[src/rtl/cpu_pkg.sv]
// cpu_pkg: shared Mini-SRC encodings for the shift/rotate unit.
package cpu_pkg;

    localparam int DEFAULT_WIDTH = 32;

    localparam logic [2:0] OP_SHR  = 3'b000;
    localparam logic [2:0] OP_SHRA = 3'b001;
    localparam logic [2:0] OP_SHL  = 3'b010;
    localparam logic [2:0] OP_ROR  = 3'b011;
    localparam logic [2:0] OP_ROL  = 3'b100;

    typedef enum logic {
        ST_IDLE = 1'b0,
        ST_RUN  = 1'b1
    } state_t;

endpackage

[src/rtl/shift_rotate_seq_shift_step.sv]
// shift_step: one-position shift/rotate of the accumulator for the selected op.
module shift_step
    import cpu_pkg::*;
#(
    parameter int WIDTH = DEFAULT_WIDTH
) (
    input  logic [2:0]       op,
    input  logic [WIDTH-1:0] din,
    output logic [WIDTH-1:0] dout
);

    always_comb
        dout = (op == OP_SHR)  ? {1'b0, din[WIDTH-1:1]} :
               (op == OP_SHRA) ? {din[WIDTH-1], din[WIDTH-1:1]} :
               (op == OP_SHL)  ? {din[WIDTH-2:0], 1'b0} :
               (op == OP_ROR)  ? {din[0], din[WIDTH-1:1]} :
               (op == OP_ROL)  ? {din[WIDTH-2:0], din[WIDTH-1]} : din;

endmodule

[src/rtl/shift_rotate_seq.sv]
// shift_rotate_seq: multi-cycle shift/rotate unit, one bit position per clock.
module shift_rotate_seq
    import cpu_pkg::*;
#(
    parameter int WIDTH = DEFAULT_WIDTH,
    parameter int CNT_W = 6
) (
    input  logic             clk,
    input  logic             clr,
    input  logic             start,
    input  logic [2:0]       op,
    input  logic [WIDTH-1:0] a,
    input  logic [WIDTH-1:0] b,
    output logic             busy,
    output logic             done,
    output logic [WIDTH-1:0] result
);

    localparam int LW = $clog2(WIDTH);

    state_t           state;
    logic [CNT_W-1:0] count;
    logic [CNT_W-1:0] eff;
    logic [2:0]       op_q;
    logic [WIDTH-1:0] step;

    // Shifts saturate at WIDTH; rotates wrap modulo WIDTH; unknown ops pass through.
    always_comb
        eff = (op == OP_ROR || op == OP_ROL) ? CNT_W'(b[LW-1:0]) :
              (op == OP_SHR || op == OP_SHRA || op == OP_SHL) ?
                  ((b >= WIDTH) ? CNT_W'(WIDTH) : CNT_W'(b)) : '0;

    shift_step #(.WIDTH(WIDTH)) u_step (
        .op   (op_q),
        .din  (result),
        .dout (step)
    );

    always_ff @(posedge clk or negedge clr) begin
        if (!clr) begin
            state  <= ST_IDLE;
            busy   <= 1'b0;
            done   <= 1'b0;
            result <= '0;
            count  <= '0;
            op_q   <= '0;
        end else begin
            done <= 1'b0;
            if (state == ST_IDLE) begin
                if (start) begin
                    result <= a;
                    count  <= eff;
                    op_q   <= op;
                    state  <= ST_RUN;
                    busy   <= 1'b1;
                end
            end else if (count != '0) begin
                result <= step;
                count  <= count - CNT_W'(1);
            end else begin
                state <= ST_IDLE;
                busy  <= 1'b0;
                done  <= 1'b1;
            end
        end
    end

endmodule

[config.mk]
export PLATFORM = ihp-sg13g2
export DESIGN_NAME = shift_rotate_seq
export DESIGN_NICKNAME = d
export VERILOG_FILES = /design/src/rtl/cpu_pkg.sv /design/src/rtl/shift_rotate_seq_shift_step.sv /design/src/rtl/shift_rotate_seq.sv
export SDC_FILE = /design/constraint.sdc
export NUM_CORES = 1
export LEC_CHECK = 0
export ABC_CLOCK_PERIOD_IN_PS = 1500
export BUFFER_PORTS_ARGS = -buffer_cell sg13g2_buf_4
export CORE_UTILIZATION = 48
export DETAILED_ROUTE_END_ITERATION = 10
export PLACE_DENSITY_LB_ADDON = 0.1
export REMOVE_ABC_BUFFERS = 1
export SKIP_LAST_GASP = 1
export SYNTH_ARGS = -nofsm -noshare
export SYNTH_HDL_FRONTEND = slang
export SYNTH_SLANG_ARGS = --single-unit
[constraint.sdc]
create_clock -name clk -period 1.5 [get_ports clk]
set_input_delay 0.225 -clock clk [delete_from_list [all_inputs] [get_ports clk]]
set_output_delay 0.225 -clock clk [all_outputs]
set_load 0.01 [all_outputs]
==> Word level (Yosys, flattened, before mapping) <==
Cells that the tools add are included.
{ "totals": {"reg_bits": 44, "elab_cells": 57, "memories": 0, "out_inout_bits": 34, "ram_bits": 0, "inputBits": 70, "mem_bits_ro": 0, "latch_bits": 0} }
{ "op_classes": {"n_mul": 0, "n_addsub": 1, "n_eq_ne": 13, "bitwise": 1, "n_shift": 0, "div_mod_pow": 0, "muxes": 22, "reduce_logical": 12, "magnitude_cmp": 1} }
{ "op_table": {"columns": ["operator", "count"], "rows": [
  ["32-bit 2-to-1 mux", 8],
  ["6-bit 2-to-1 mux", 6],
  ["32-bit by 6-bit greater-or-equal comparator with 1-bit output, second input constant", 1],
  ["3-bit by 2-bit == test with 1-bit output, second input constant", 4],
  ["1-bit 2-to-1 mux", 8],
  ["3-bit by 1-bit == test with 1-bit output, second input constant", 2],
  ["3-bit == test, second input constant", 2],
  ["3-bit zero test", 2],
  ["6-bit by 1-bit inequality test with 1-bit output, second input constant", 1],
  ["2-bit AND reduction", 3],
  ["6-bit nonzero test", 1],
  ["6-bit by 1-bit subtractor with 6-bit output, second input constant", 1],
  ["5-bit by 1-bit inequality test with 1-bit output, second input constant", 1],
  ["4-bit AND reduction", 1],
  ["1-bit logical OR", 3],
  ["3-bit by 2-bit inequality test with 1-bit output, second input constant", 1],
  ["3-bit AND reduction", 1],
  ["2-bit by 1-bit inequality test with 1-bit output, second input constant", 1],
  ["2-bit inequality test, second input constant", 1],
  ["2-bit nonzero test", 1],
  ["1-bit inverter", 1]
]} }

==> Longest topological paths before layout <==
Gate-level depths: netlist of the first run.
{ "depth": {"ltp_word": 8, "mapped_depth": 8, "depth_no_buf": 5} }

==> Hierarchy <==
A second synthesis of the first run with hierarchy kept.
{ "hier_totals": {"cells_unflattened": 471, "area_unflattened_um2": 6455.5} }
{ "modules_own_cells": {"columns": ["mod", "seq_area_each_um2", "cells_per_inst", "n_inst", "area_each_um2"], "rows": [
  ["shift_rotate_seq", 2155.5, 251, 1, 4214.7],
  ["shift_step", 0.0, 220, 1, 2240.8]
]} }

==> Least setup slack after synthesis of the first run <==
Ideal clock, no wire load.
{ "synth_path": {"path_kind": "reg-to-reg", "startpoint": "register count[0]", "endpoint": "register result[0]", "setup_ps": 118, "setup_slack_ps": 240, "synth_period_minus_slack_ps": 1260, "n_path_buf": 3, "t_required_ps": 1382, "arrival_time_ps": 1142, "stages_incl_launch_ff": 9, "path_cell_list": "dfrbpq_1 > or3_1 > buf_4 > nor4_2 > or2_1 > buf_8 > nor2b_2 > buf_8 > mux2_1"} }
{ "synth_via": {"elab_chain_len": 3} }
{ "synth_rtl": {"columns": ["item", "line", "rtl"], "rows": [
  ["start: declaration", "shift_rotate_seq.sv:22", "logic [CNT_W-1:0] count;"],
  ["start signal: assignment", "shift_rotate_seq.sv:59", "count <= count - CNT_W'(1);"],
  ["6-bit nonzero test", "shift_rotate_seq.sv:57", "end else if (count != '0) begin"],
  ["2-bit by 1-bit inequality test with 1-bit output (no line)", null, null],
  ["3-bit AND reduction (no line)", null, null],
  ["end signal: assignment", "shift_rotate_seq.sv:58", "result <= step;"],
  ["end: declaration", "shift_rotate_seq.sv:16", "output logic [WIDTH-1:0] result"]
]} }
Every way passes these cells.
A chain may end at the register's enable or synchronous reset.

==> Final worst setup path of the first run <==
{ "layout_path": {"startpoint": "register count[0]", "endpoint": "register result[6]"} }
The elaborated chain is that of the path after synthesis.

==> results of run 1 <==
==> cells in the final DEF, fill, tap and decap left out, drive strengths merged <==
cell,instances
a21o,1
a21oi,5
a221oi,2
a22oi,3
and2,3
buf,139
dfrbpq,44
inv,14
mux2,96
nand2,6
nand2b,3
nand3,1
nand3b,1
nand4,1
nor2,3
nor2b,3
nor3,7
nor4,8
o21ai,14
or2,2
or3,1
==> metrics by stage <==
stage          TNS [ns]  power, mW  cell area (um2)  std cells
3_3_place_gp          0       6.51             6280        344
5_1_grt               0       7.51             6430        357
2_1_floorplan    -14.76       5.52             4580        214
6_report              0       7.05             6430        357
4_1_cts               0       7.11             6430        357
3_5_place_dp          0       6.60             6280        344
==> critical path, stage by stage (launching register included) <==
cell,delay [ns]
dfrbpq_1,0.22
or3_1,0.19
nor4_2,0.07
or2_1,0.13
nor2b_2,0.15
buf_1,0.23
mux2_1,0.20
==> power breakdown <==
part,switching (mW),total [mW],internal [mW]
sequential,0.405,2.92,2.52
combinational,1.25,3.64,2.39
clock,0.265,0.494,0.229
==> final cells by class <==
class                   count  area [um2]
fillers                   447        2910
repair buffers            130        1700
multi-input cells         160        2370
inverters                  10        54.4
clock buffers               9         131
flip-flops and latches     44        2160
clock inverters             4        21.8
==> state kept, by name (all words and copies together) (netlist names) <==
signal  cells
result     32
count       6
op_q        3
done        1
busy        1
state       1
==> cell families after synthesis <==
family | share of synthesized area [%]
compound gates | 5.18
simple gates | 7.93
mux | 36.6
flops | 45.3
buf+inv | 4.99
==> per-layer routing <==
metal / wire length [um] / vias up / part of all wire [%] / GRT usage [%]
Metal1: - / 1126 / - / -
Metal2: 5780 / 912 / 57 / 20.6
Metal3: 4210 / 18 / 42 / 11.7
Metal4: 126 / 0 / 1.2 / 0.104
Metal5: 0 / - / 0 / 0
==> how the worst max path moves through the flow <==
stage               startpoint    endpoint  slack (ns)
floorplan                state  result[15]       -0.48
global placement      count[0]  result[11]        0.28
detailed placement     op_q[0]  result[28]        0.21
CTS                    op_q[0]  result[28]        0.20
global route          count[0]   result[6]        0.10
finish                count[0]   result[6]        0.19
==> flow_metrics.py, run 1 <==
metrics = {
    "status": {
        "status": "finished clean",
    },
    "timing": {
        "hold_viol_final": 0,
        "tightest_slew_ns": 0.275,
        "setup_viol": 0,
        "rsz0062_at_grt": "false",
        "fmax_ghz": 0.762,
        "min_period_ns": 1.31,
        "slew_violations": 0,
        "skew_ns": 0.00479,
        "holdWs_ns": 0.171,
        "timing.final.crit_share_pct": 87.5,
        "setup_ws_ns": 0.188,
        "slew_headroom_pct": 89.0,
        "drv_fanout": 0,
    },
    "final_layout": {
        "area_delta_synth_final_pct": 35.1,
        "diodes": 0,
        "drive_gt1_share_pct": 33.6,
        "fin_util_pct": 68.9,
        "nets": 425,
    },
    "run": {
        "max-cap-violations": 0,
    },
    "global_routing": {
        "grt_first_pass_wirelength_um": 15700,
        "antenna_found_initial": 0,
        "globalRouteTotalUtil_pct": 7.83,
        "grt_overflow": 0,
        "grt_max_degree": 9,
        "grt_pass1_vias": 2319,
    },
    "worst_setup_path": {
        "path_max_fanout": 7,
        "worstReg2RegEnd": "result[6]",
        "crit_path_end_kind": "flip-flop",
        "required_ns": 1.61,
        "startpoint_type": "flip-flop",
        "arrival_ns": 1.42,
        "rrSetupSlack_ns": 0.19,
        "critical_path_class": "flip-flop to flip-flop",
        "r2r-start": "count[0]",
        "rr_worst_depth": 6,
    },
    "clock_tree": {
        "root_buffer": "buf_4",
        "cts_hold_buf": 0,
        "htreeDepth": 3,
        "cts_made_buffers": 9,
        "cts_setup_buffers": 0,
        "path_clk_slew_ns": 0.04,
        "clk_latency_ns": 0.23,
        "cts_resized": 0,
        "clock_sinks": 44,
        "cts.path.max_buffers": 2,
        "cts_tree": "done",
    },
    "synthesis": {
        "synth_area_leader_cell": "dfrbpq_1",
        "synthTopCellsByArea": "dfrbpq_1 45%, mux2_1 36%, o21ai_1 2.7%",
        "ys_seq_elements": 44,
        "syn_area_um2": 4760,
        "yosysWarningCount": 1,
        "ys.flop_type": "dfrbpq_1",
        "yosysMostFrequentCell": "mux2_1",
        "yosysSeqAreaShare_pct": 45.3,
        "avgSynthCellArea_um2": 21.0,
        "yosysUniqueCellTypes": 27,
        "synthCells": 227,
        "netlist.area_leader.share_pct": 45.3,
        "ys_top_cells_by_count": "95 x mux2_1, 44 x dfrbpq_1, 14 x o21ai_1",
    },
    "hold_path": {
        "min_path_type": "input pin to flip-flop",
        "min_path_cells": 3,
        "hold_path.startpoint": "b[1]",
        "min_to": "count[1]",
    },
    "routing": {
        "drc": 0,
        "drt_wl_total_um": 10100,
        "vias": 2056,
        "post_drt_wl_per_cell_um": 28.3,
        "drt_iter0_drc": 121,
        "drt-pass1-iter-count": 4,
        "ant_nets": 0,
        "vias_per_cell": 5.76,
    },
    "die": {
        "tap_cells": 0,
        "core_um2": 9340,
        "num_rows": 25,
        "die_h_um": 135,
        "start_util_pct": 51.0,
        "die-area_um2": 18100,
        "die_x_um": 135,
        "io_pins": 104,
    },
    "pwr": {
        "p_leak_nw": 235,
        "power_density_nw_per_um2": 1100,
        "ir_drop_v": 0.00919,
    },
    "place": {
        "preCtsSetupSlack_ns": 0.214,
        "dp_hpwl_um": 8330,
        "gp_congestion": 0.498,
        "portBuffers": 103,
    },
}
(Power assumes the default switching activity.)
==> run 2, diff against run 1 <==
--- a/config.mk
+++ b/config.mk
@@ -7,9 +7,10 @@
 export LEC_CHECK = 0
 export ABC_CLOCK_PERIOD_IN_PS = 1500
 export BUFFER_PORTS_ARGS = -buffer_cell sg13g2_buf_4
+export CORE_MARGIN = 22
 export CORE_UTILIZATION = 48
 export DETAILED_ROUTE_END_ITERATION = 10
-export PLACE_DENSITY_LB_ADDON = 0.1
+export PLACE_DENSITY = 0.85
 export REMOVE_ABC_BUFFERS = 1
 export SKIP_LAST_GASP = 1
 export SYNTH_ARGS = -nofsm -noshare
==> run 2 against run 1 <==
Compared with the run above:
- setup slack got worse by 0.056 ns
- wire length rose by 8.4%
- critical endpoint is now result[20]
- worst hold slack improved by 0.00077 ns
==> flow_metrics.py, run 2 (synthesized netlist as in run 1, its figures left out) <==
metrics = {
    "status": {
        "status": "finished clean",
    },
    "pwr": {
        "p_leak_nw": 265,
        "switching_share_pct": 27.5,
        "clkPwrFrac_pct": 6.8,
        "intPower_mw": 5.13,
        "switching_power_mw": 1.95,
        "pwr-share-comb_pct": 51.8,
        "power_density_nw_per_um2": 1110,
        "p_seq_share_pct": 41.4,
        "ir_drop_v": 0.00677,
    },
    "routing": {
        "drc": 0,
        "post_drt_wl_per_cell_um": 31.1,
        "drt-pass1-iter-count": 4,
        "vias": 2107,
        "vias_per_cell": 5.97,
        "drt_iter0_drc": 174,
        "ant_nets": 0,
        "drt_wl_total_um": 11000,
    },
    "place": {
        "gp_congestion": 0.612,
        "portBuffers": 103,
        "dpl_cell_area_um2": 6260,
        "dp_hpwl_um": 9130,
    },
    "die": {
        "die_x_um": 144,
        "core_um2": 9770,
        "num_rows": 26,
        "tap_cells": 0,
        "io_pins": 104,
        "die-area_um2": 20600,
        "start_util_pct": 48.8,
        "die_h_um": 144,
    },
    "clock_tree": {
        "path_clk_slew_ns": 0.04,
        "cts_resized": 0,
        "cts_hold_buf": 0,
        "clk_latency_ns": 0.23,
        "cts_made_buffers": 9,
        "cts_setup_buffers": 0,
        "clock_sinks": 44,
        "cts.path.max_buffers": 2,
        "root_buffer": "buf_4",
        "cts_tree": "done",
        "htreeDepth": 3,
    },
    "run": {
        "max-cap-violations": 0,
    },
    "final_layout": {
        "area_delta_synth_final_pct": 34.6,
        "reg_top3": "result (32), count (6), op_q (3)",
        "final_cell_mix": "112 x buf_4, 95 x mux2_1, 44 x dfrbpq_1",
        "largest_reg_flops": 32,
        "diodes": 0,
        "mostFrequentLayoutCell": "buf_4",
        "fin_util_pct": 65.6,
        "n_fill_cell": 463,
        "largest-register": "result",
        "drive_gt1_share_pct": 33.4,
        "final_area_um2": 6410,
        "nets": 421,
    },
    "timing": {
        "drv_fanout": 0,
        "holdWs_ns": 0.171,
        "hold_viol_final": 0,
        "min_period_ns": 1.37,
        "skew_ns": 0.00562,
        "tightest_slew_ns": 0.284,
        "timing.final.crit_share_pct": 91.2,
        "rsz0062_at_grt": "false",
        "slew_violations": 0,
        "slew_headroom_pct": 88.7,
        "setup_viol": 0,
        "fmax_ghz": 0.731,
    },
    "global_routing": {
        "grt_max_degree": 9,
        "globalRouteTotalUtil_pct": 7.45,
        "antenna_found_initial": 0,
        "grt_pass1_vias": 2216,
        "grt_overflow": 0,
        "grt_first_pass_wirelength_um": 16400,
    },
    "worst_setup_path": {
        "crit_path_end_kind": "flip-flop",
        "critical_path_class": "flip-flop to flip-flop",
        "arrival_ns": 1.48,
        "required_ns": 1.61,
        "path_max_fanout": 8,
        "startpoint_type": "flip-flop",
    },
    "hold_path": {
        "min_path_type": "input pin to flip-flop",
    },
}
## run 2: path summary, 6_finish.rpt
| path | startpoint | endpoint | slack (ns) | cells after the start |
|---|---|---|---|---|
| max | count[1] | result[20] | 0.13 | 6 |
| min | b[0] | count[0] | 0.17 | 3 |
| max reg2reg | count[1] | result[20] | 0.13 | 6 |
| min reg2reg | busy | busy | 0.32 | 2 |
| max in group asynchronous | clr | result[20] | 0.84 | 3 |
| min in group asynchronous | clr | result[0] | 0.21 | 1 |
## run 2: through the flow
step / power [mW] / TNS (ns) / setup slack [ns] / std cells
finish: 7.08 / 0 / 0.132 / 353
global route: 7.49 / 0 / 0.0462 / 353
CTS: 7.15 / 0 / 0.120 / 353
detailed placement: 6.64 / 0 / 0.165 / 340
global placement: 6.49 / 0 / 0.233 / 340
floorplan: 5.52 / -14.76 / -0.476 / 214
## run 2: routing by layer
metal   GRT usage, %  vias to the layer above  wire length (um)
Metal2          19.3                      945              5750
Metal4        0.0467                        6               224
Metal5             0                        -                60
Metal3          11.4                       39              4940
Metal1             -                     1117                 -
## run 2: final cells by class
type	count	area [um2]	area share (%)
clock buffers	9	131	2.04
clock inverters	4	21.8	0.340
repair buffers	126	1680	26.2
inverters	10	54.4	0.849
flip-flops and latches	44	2160	33.6
multi-input cells	160	2370	36.9
## run 2: critical path, cell delays in order (launching register included)
cell	delay, ns
dfrbpq_1	0.22
or3_1	0.19
nor4_2	0.08
or2_1	0.14
nor2b_2	0.15
buf_1	0.26
mux2_1	0.21
## run 2: power groups by stage
| stage | clock, mW | sequential [mW] | combinational [mW] |
|---|---|---|---|
| 6_report | 0.482 | 2.94 | 3.67 |
| 5_1_grt | 0.540 | 3.00 | 3.95 |
| 4_1_cts | 0.501 | 2.95 | 3.70 |
| 3_5_place_dp | 0 | 2.96 | 3.68 |
| 3_3_place_gp | 0 | 2.94 | 3.55 |
| 2_1_floorplan | 0 | 2.97 | 2.55 |
==> run 3, diff against run 2 <==
--- a/config.mk
+++ b/config.mk
@@ -5,12 +5,13 @@
 export SDC_FILE = /design/constraint.sdc
 export NUM_CORES = 1
 export LEC_CHECK = 0
+export ABC_AREA = 1
 export ABC_CLOCK_PERIOD_IN_PS = 1500
 export BUFFER_PORTS_ARGS = -buffer_cell sg13g2_buf_4
 export CORE_MARGIN = 22
 export CORE_UTILIZATION = 48
 export DETAILED_ROUTE_END_ITERATION = 10
-export PLACE_DENSITY = 0.85
+export PLACE_DENSITY = 0.84
 export REMOVE_ABC_BUFFERS = 1
 export SKIP_LAST_GASP = 1
 export SYNTH_ARGS = -nofsm -noshare
==> run 3 against run 2 <==
Compared with the run above:
- utilization decreased by 1.5 points
- final area grew 4.9%
- wire length grew 9.7%
- via count is 38% higher
- cell count up 51%
- die area rose by 5.1%
- sequential share of layout area shrank 1.6 points
- register-to-register slack is essentially flat
- sequential power is 9.9% lower
- critical path type unchanged
- largest power group is now sequential cells
==> flow_metrics.py, run 3 <==
metrics = {
    "status": {
        "status": "finished clean",
    },
    "synthesis": {
        "yosysWarningCount": 1,
        "avgSynthCellArea_um2": 12.8,
        "synth_area_leader_cell": "dfrbpq_1",
        "ys_seq_elements": 44,
        "synth_comb_area_leader": "simple AND/OR/NAND/NOR gates",
        "yosysMostFrequentCell": "nand2_1",
        "synthTopCellsByArea": "dfrbpq_1 42%, nand2_1 21%, a21oi_1 8.0%",
        "ys_top_cells_by_count": "147 x nand2_1, 49 x inv_1, 45 x a21oi_1",
        "synth_xor_area_share_pct": 0.284,
        "ys.flop_type": "dfrbpq_1",
        "yosysSeqAreaShare_pct": 42.2,
        "synthMuxAreaShare_pct": 0,
        "netlist.area_leader.share_pct": 42.2,
        "synth_compound_area_share_pct": 16.0,
        "yosysUniqueCellTypes": 22,
        "syn_area_um2": 5110,
        "synthCells": 401,
        "yosys.area_share.simple_pct": 29.6,
    },
    "die": {
        "num_rows": 27,
        "core_um2": 10500,
        "die_h_um": 147,
        "start_util_pct": 48.8,
        "die-area_um2": 21700,
        "tap_cells": 0,
        "io_pins": 104,
        "die_x_um": 147,
    },
    "worst_setup_path": {
        "required_ns": 1.62,
        "startpoint_type": "flip-flop",
        "path_max_fanout": 8,
        "critical_path_class": "flip-flop to flip-flop",
        "crit_path_end_kind": "flip-flop",
        "rr_worst_depth": 9,
        "rrSetupSlack_ns": 0.15,
        "arrival_ns": 1.47,
    },
    "timing": {
        "min_period_ns": 1.35,
        "setup_viol": 0,
        "setup_ws_ns": 0.147,
        "slew_violations": 0,
        "timing.final.crit_share_pct": 90.2,
        "holdWs_ns": 0.177,
        "drv_fanout": 0,
        "tightest_slew_ns": 0.389,
        "hold_viol_final": 0,
        "fmax_ghz": 0.739,
        "rsz0062_at_grt": "false",
        "slew_headroom_pct": 84.5,
        "skew_ns": 0.00468,
    },
    "pwr": {
        "p_leak_nw": 280,
        "ir_drop_v": 0.0134,
        "intPower_mw": 3.70,
        "clkPwrFrac_pct": 8.6,
        "power_density_nw_per_um2": 844,
        "pwr-share-comb_pct": 44.7,
        "p_seq_share_pct": 46.7,
        "switching_share_pct": 34.8,
        "switching_power_mw": 1.97,
    },
    "clock_tree": {
        "path_clk_slew_ns": 0.05,
        "cts_tree": "done",
        "htreeDepth": 3,
        "clk_latency_ns": 0.23,
        "clock_sinks": 44,
        "cts_setup_buffers": 0,
        "cts_hold_buf": 0,
        "cts_made_buffers": 9,
        "cts_resized": 0,
        "root_buffer": "buf_4",
        "cts.path.max_buffers": 2,
    },
    "place": {
        "dp_hpwl_um": 10200,
        "place_inst": 519,
        "dpl_cell_area_um2": 6570,
        "portBuffers": 103,
        "preCtsSetupSlack_ns": 0.178,
        "gp_congestion": 0.582,
    },
    "hold_path": {
        "min_path_type": "input pin to flip-flop",
        "min_path_cells": 3,
    },
    "final_layout": {
        "largest-register": "result",
        "area_delta_synth_final_pct": 31.4,
        "mostFrequentLayoutCell": "nand2_1",
        "final-instance-count-excl-fill": 532,
        "final_area_um2": 6720,
        "nets": 600,
        "reg_top3": "result (32), count (6), op_q (3)",
        "diodes": 0,
        "final_cell_mix": "147 x nand2_1, 114 x buf_4, 53 x inv_1",
        "drive_gt1_share_pct": 23.3,
        "largest_reg_flops": 32,
    },
    "routing": {
        "vias": 2917,
        "drc": 0,
        "drt_wl_total_um": 12000,
        "post_drt_wl_per_cell_um": 22.6,
        "ant_nets": 0,
        "drt_iter0_drc": 220,
        "vias_per_cell": 5.48,
        "drt-pass1-iter-count": 4,
    },
    "global_routing": {
        "grt_pass1_vias": 2895,
        "grt_max_degree": 9,
        "grt_overflow": 0,
        "antenna_found_initial": 0,
        "grt_first_pass_wirelength_um": 19100,
        "globalRouteTotalUtil_pct": 7.82,
    },
    "run": {
        "max-cap-violations": 0,
    },
}
## run 3: per-layer routing
| layer | vias to the layer above | wire length [um] | GRT usage [%] |
|---|---|---|---|
| Metal1 | 1569 | - | - |
| Metal2 | 1279 | 6380 | 20.8 |
| Metal3 | 69 | 5310 | 11.6 |
| Metal4 | 0 | 348 | 0 |
| Metal5 | - | 0 | 0 |
## run 3: critical path: stages (launching register included)
cell and delay [ns]:
dfrbpq_1 0.19, inv_2 0.07, buf_1 0.16, buf_1 0.18, buf_1 0.16, buf_1 0.18
a21oi_1 0.06, a22oi_1 0.11, nand2_1 0.09, nand2_1 0.04
## run 3: final timing paths
path	endpoint	from
min in group asynchronous	result[5]	clr
worst min-delay path	op_q[0]	op[0]
worst max-delay path	result[16]	state
max in group asynchronous	result[15]	clr
worst max register to register	result[16]	state
worst min register to register	busy	busy
## run 3: logic make-up after synthesis
family,Yosys count
compound gates,84
flops,44
simple gates,200
buf+inv,72
xor+xnor,1
## run 3: layout make-up
class	count	area, um2
flip-flops and latches	44	2160
multi-input cells	285	2350
clock buffers	9	131
fillers	563	3760
repair buffers	139	1770
inverters	51	292
clock inverters	4	21.8
## run 3: per-stage QoR
| stage | total power, mW | setup TNS (ns) | util, % |
|---|---|---|---|
| final | 5.67 | 0 | 64.1 |
| after global routing | 6.08 | 0 | 64.1 |
| after CTS | 5.69 | 0 | 64.1 |
| after detailed placement | 5.20 | 0 | 62.7 |
| after global placement | 5.10 | 0 | 62.7 |
| after floorplan | 4.03 | -8.45 | - |
## run 3: power by group through the flow
stage	registers, mW	logic (mW)	clock network, mW
4_1_cts	2.65	2.54	0.498
5_1_grt	2.69	2.84	0.540
3_3_place_gp	2.65	2.44	0
3_5_place_dp	2.67	2.53	0
6_report	2.65	2.54	0.485
2_1_floorplan	2.63	1.40	0
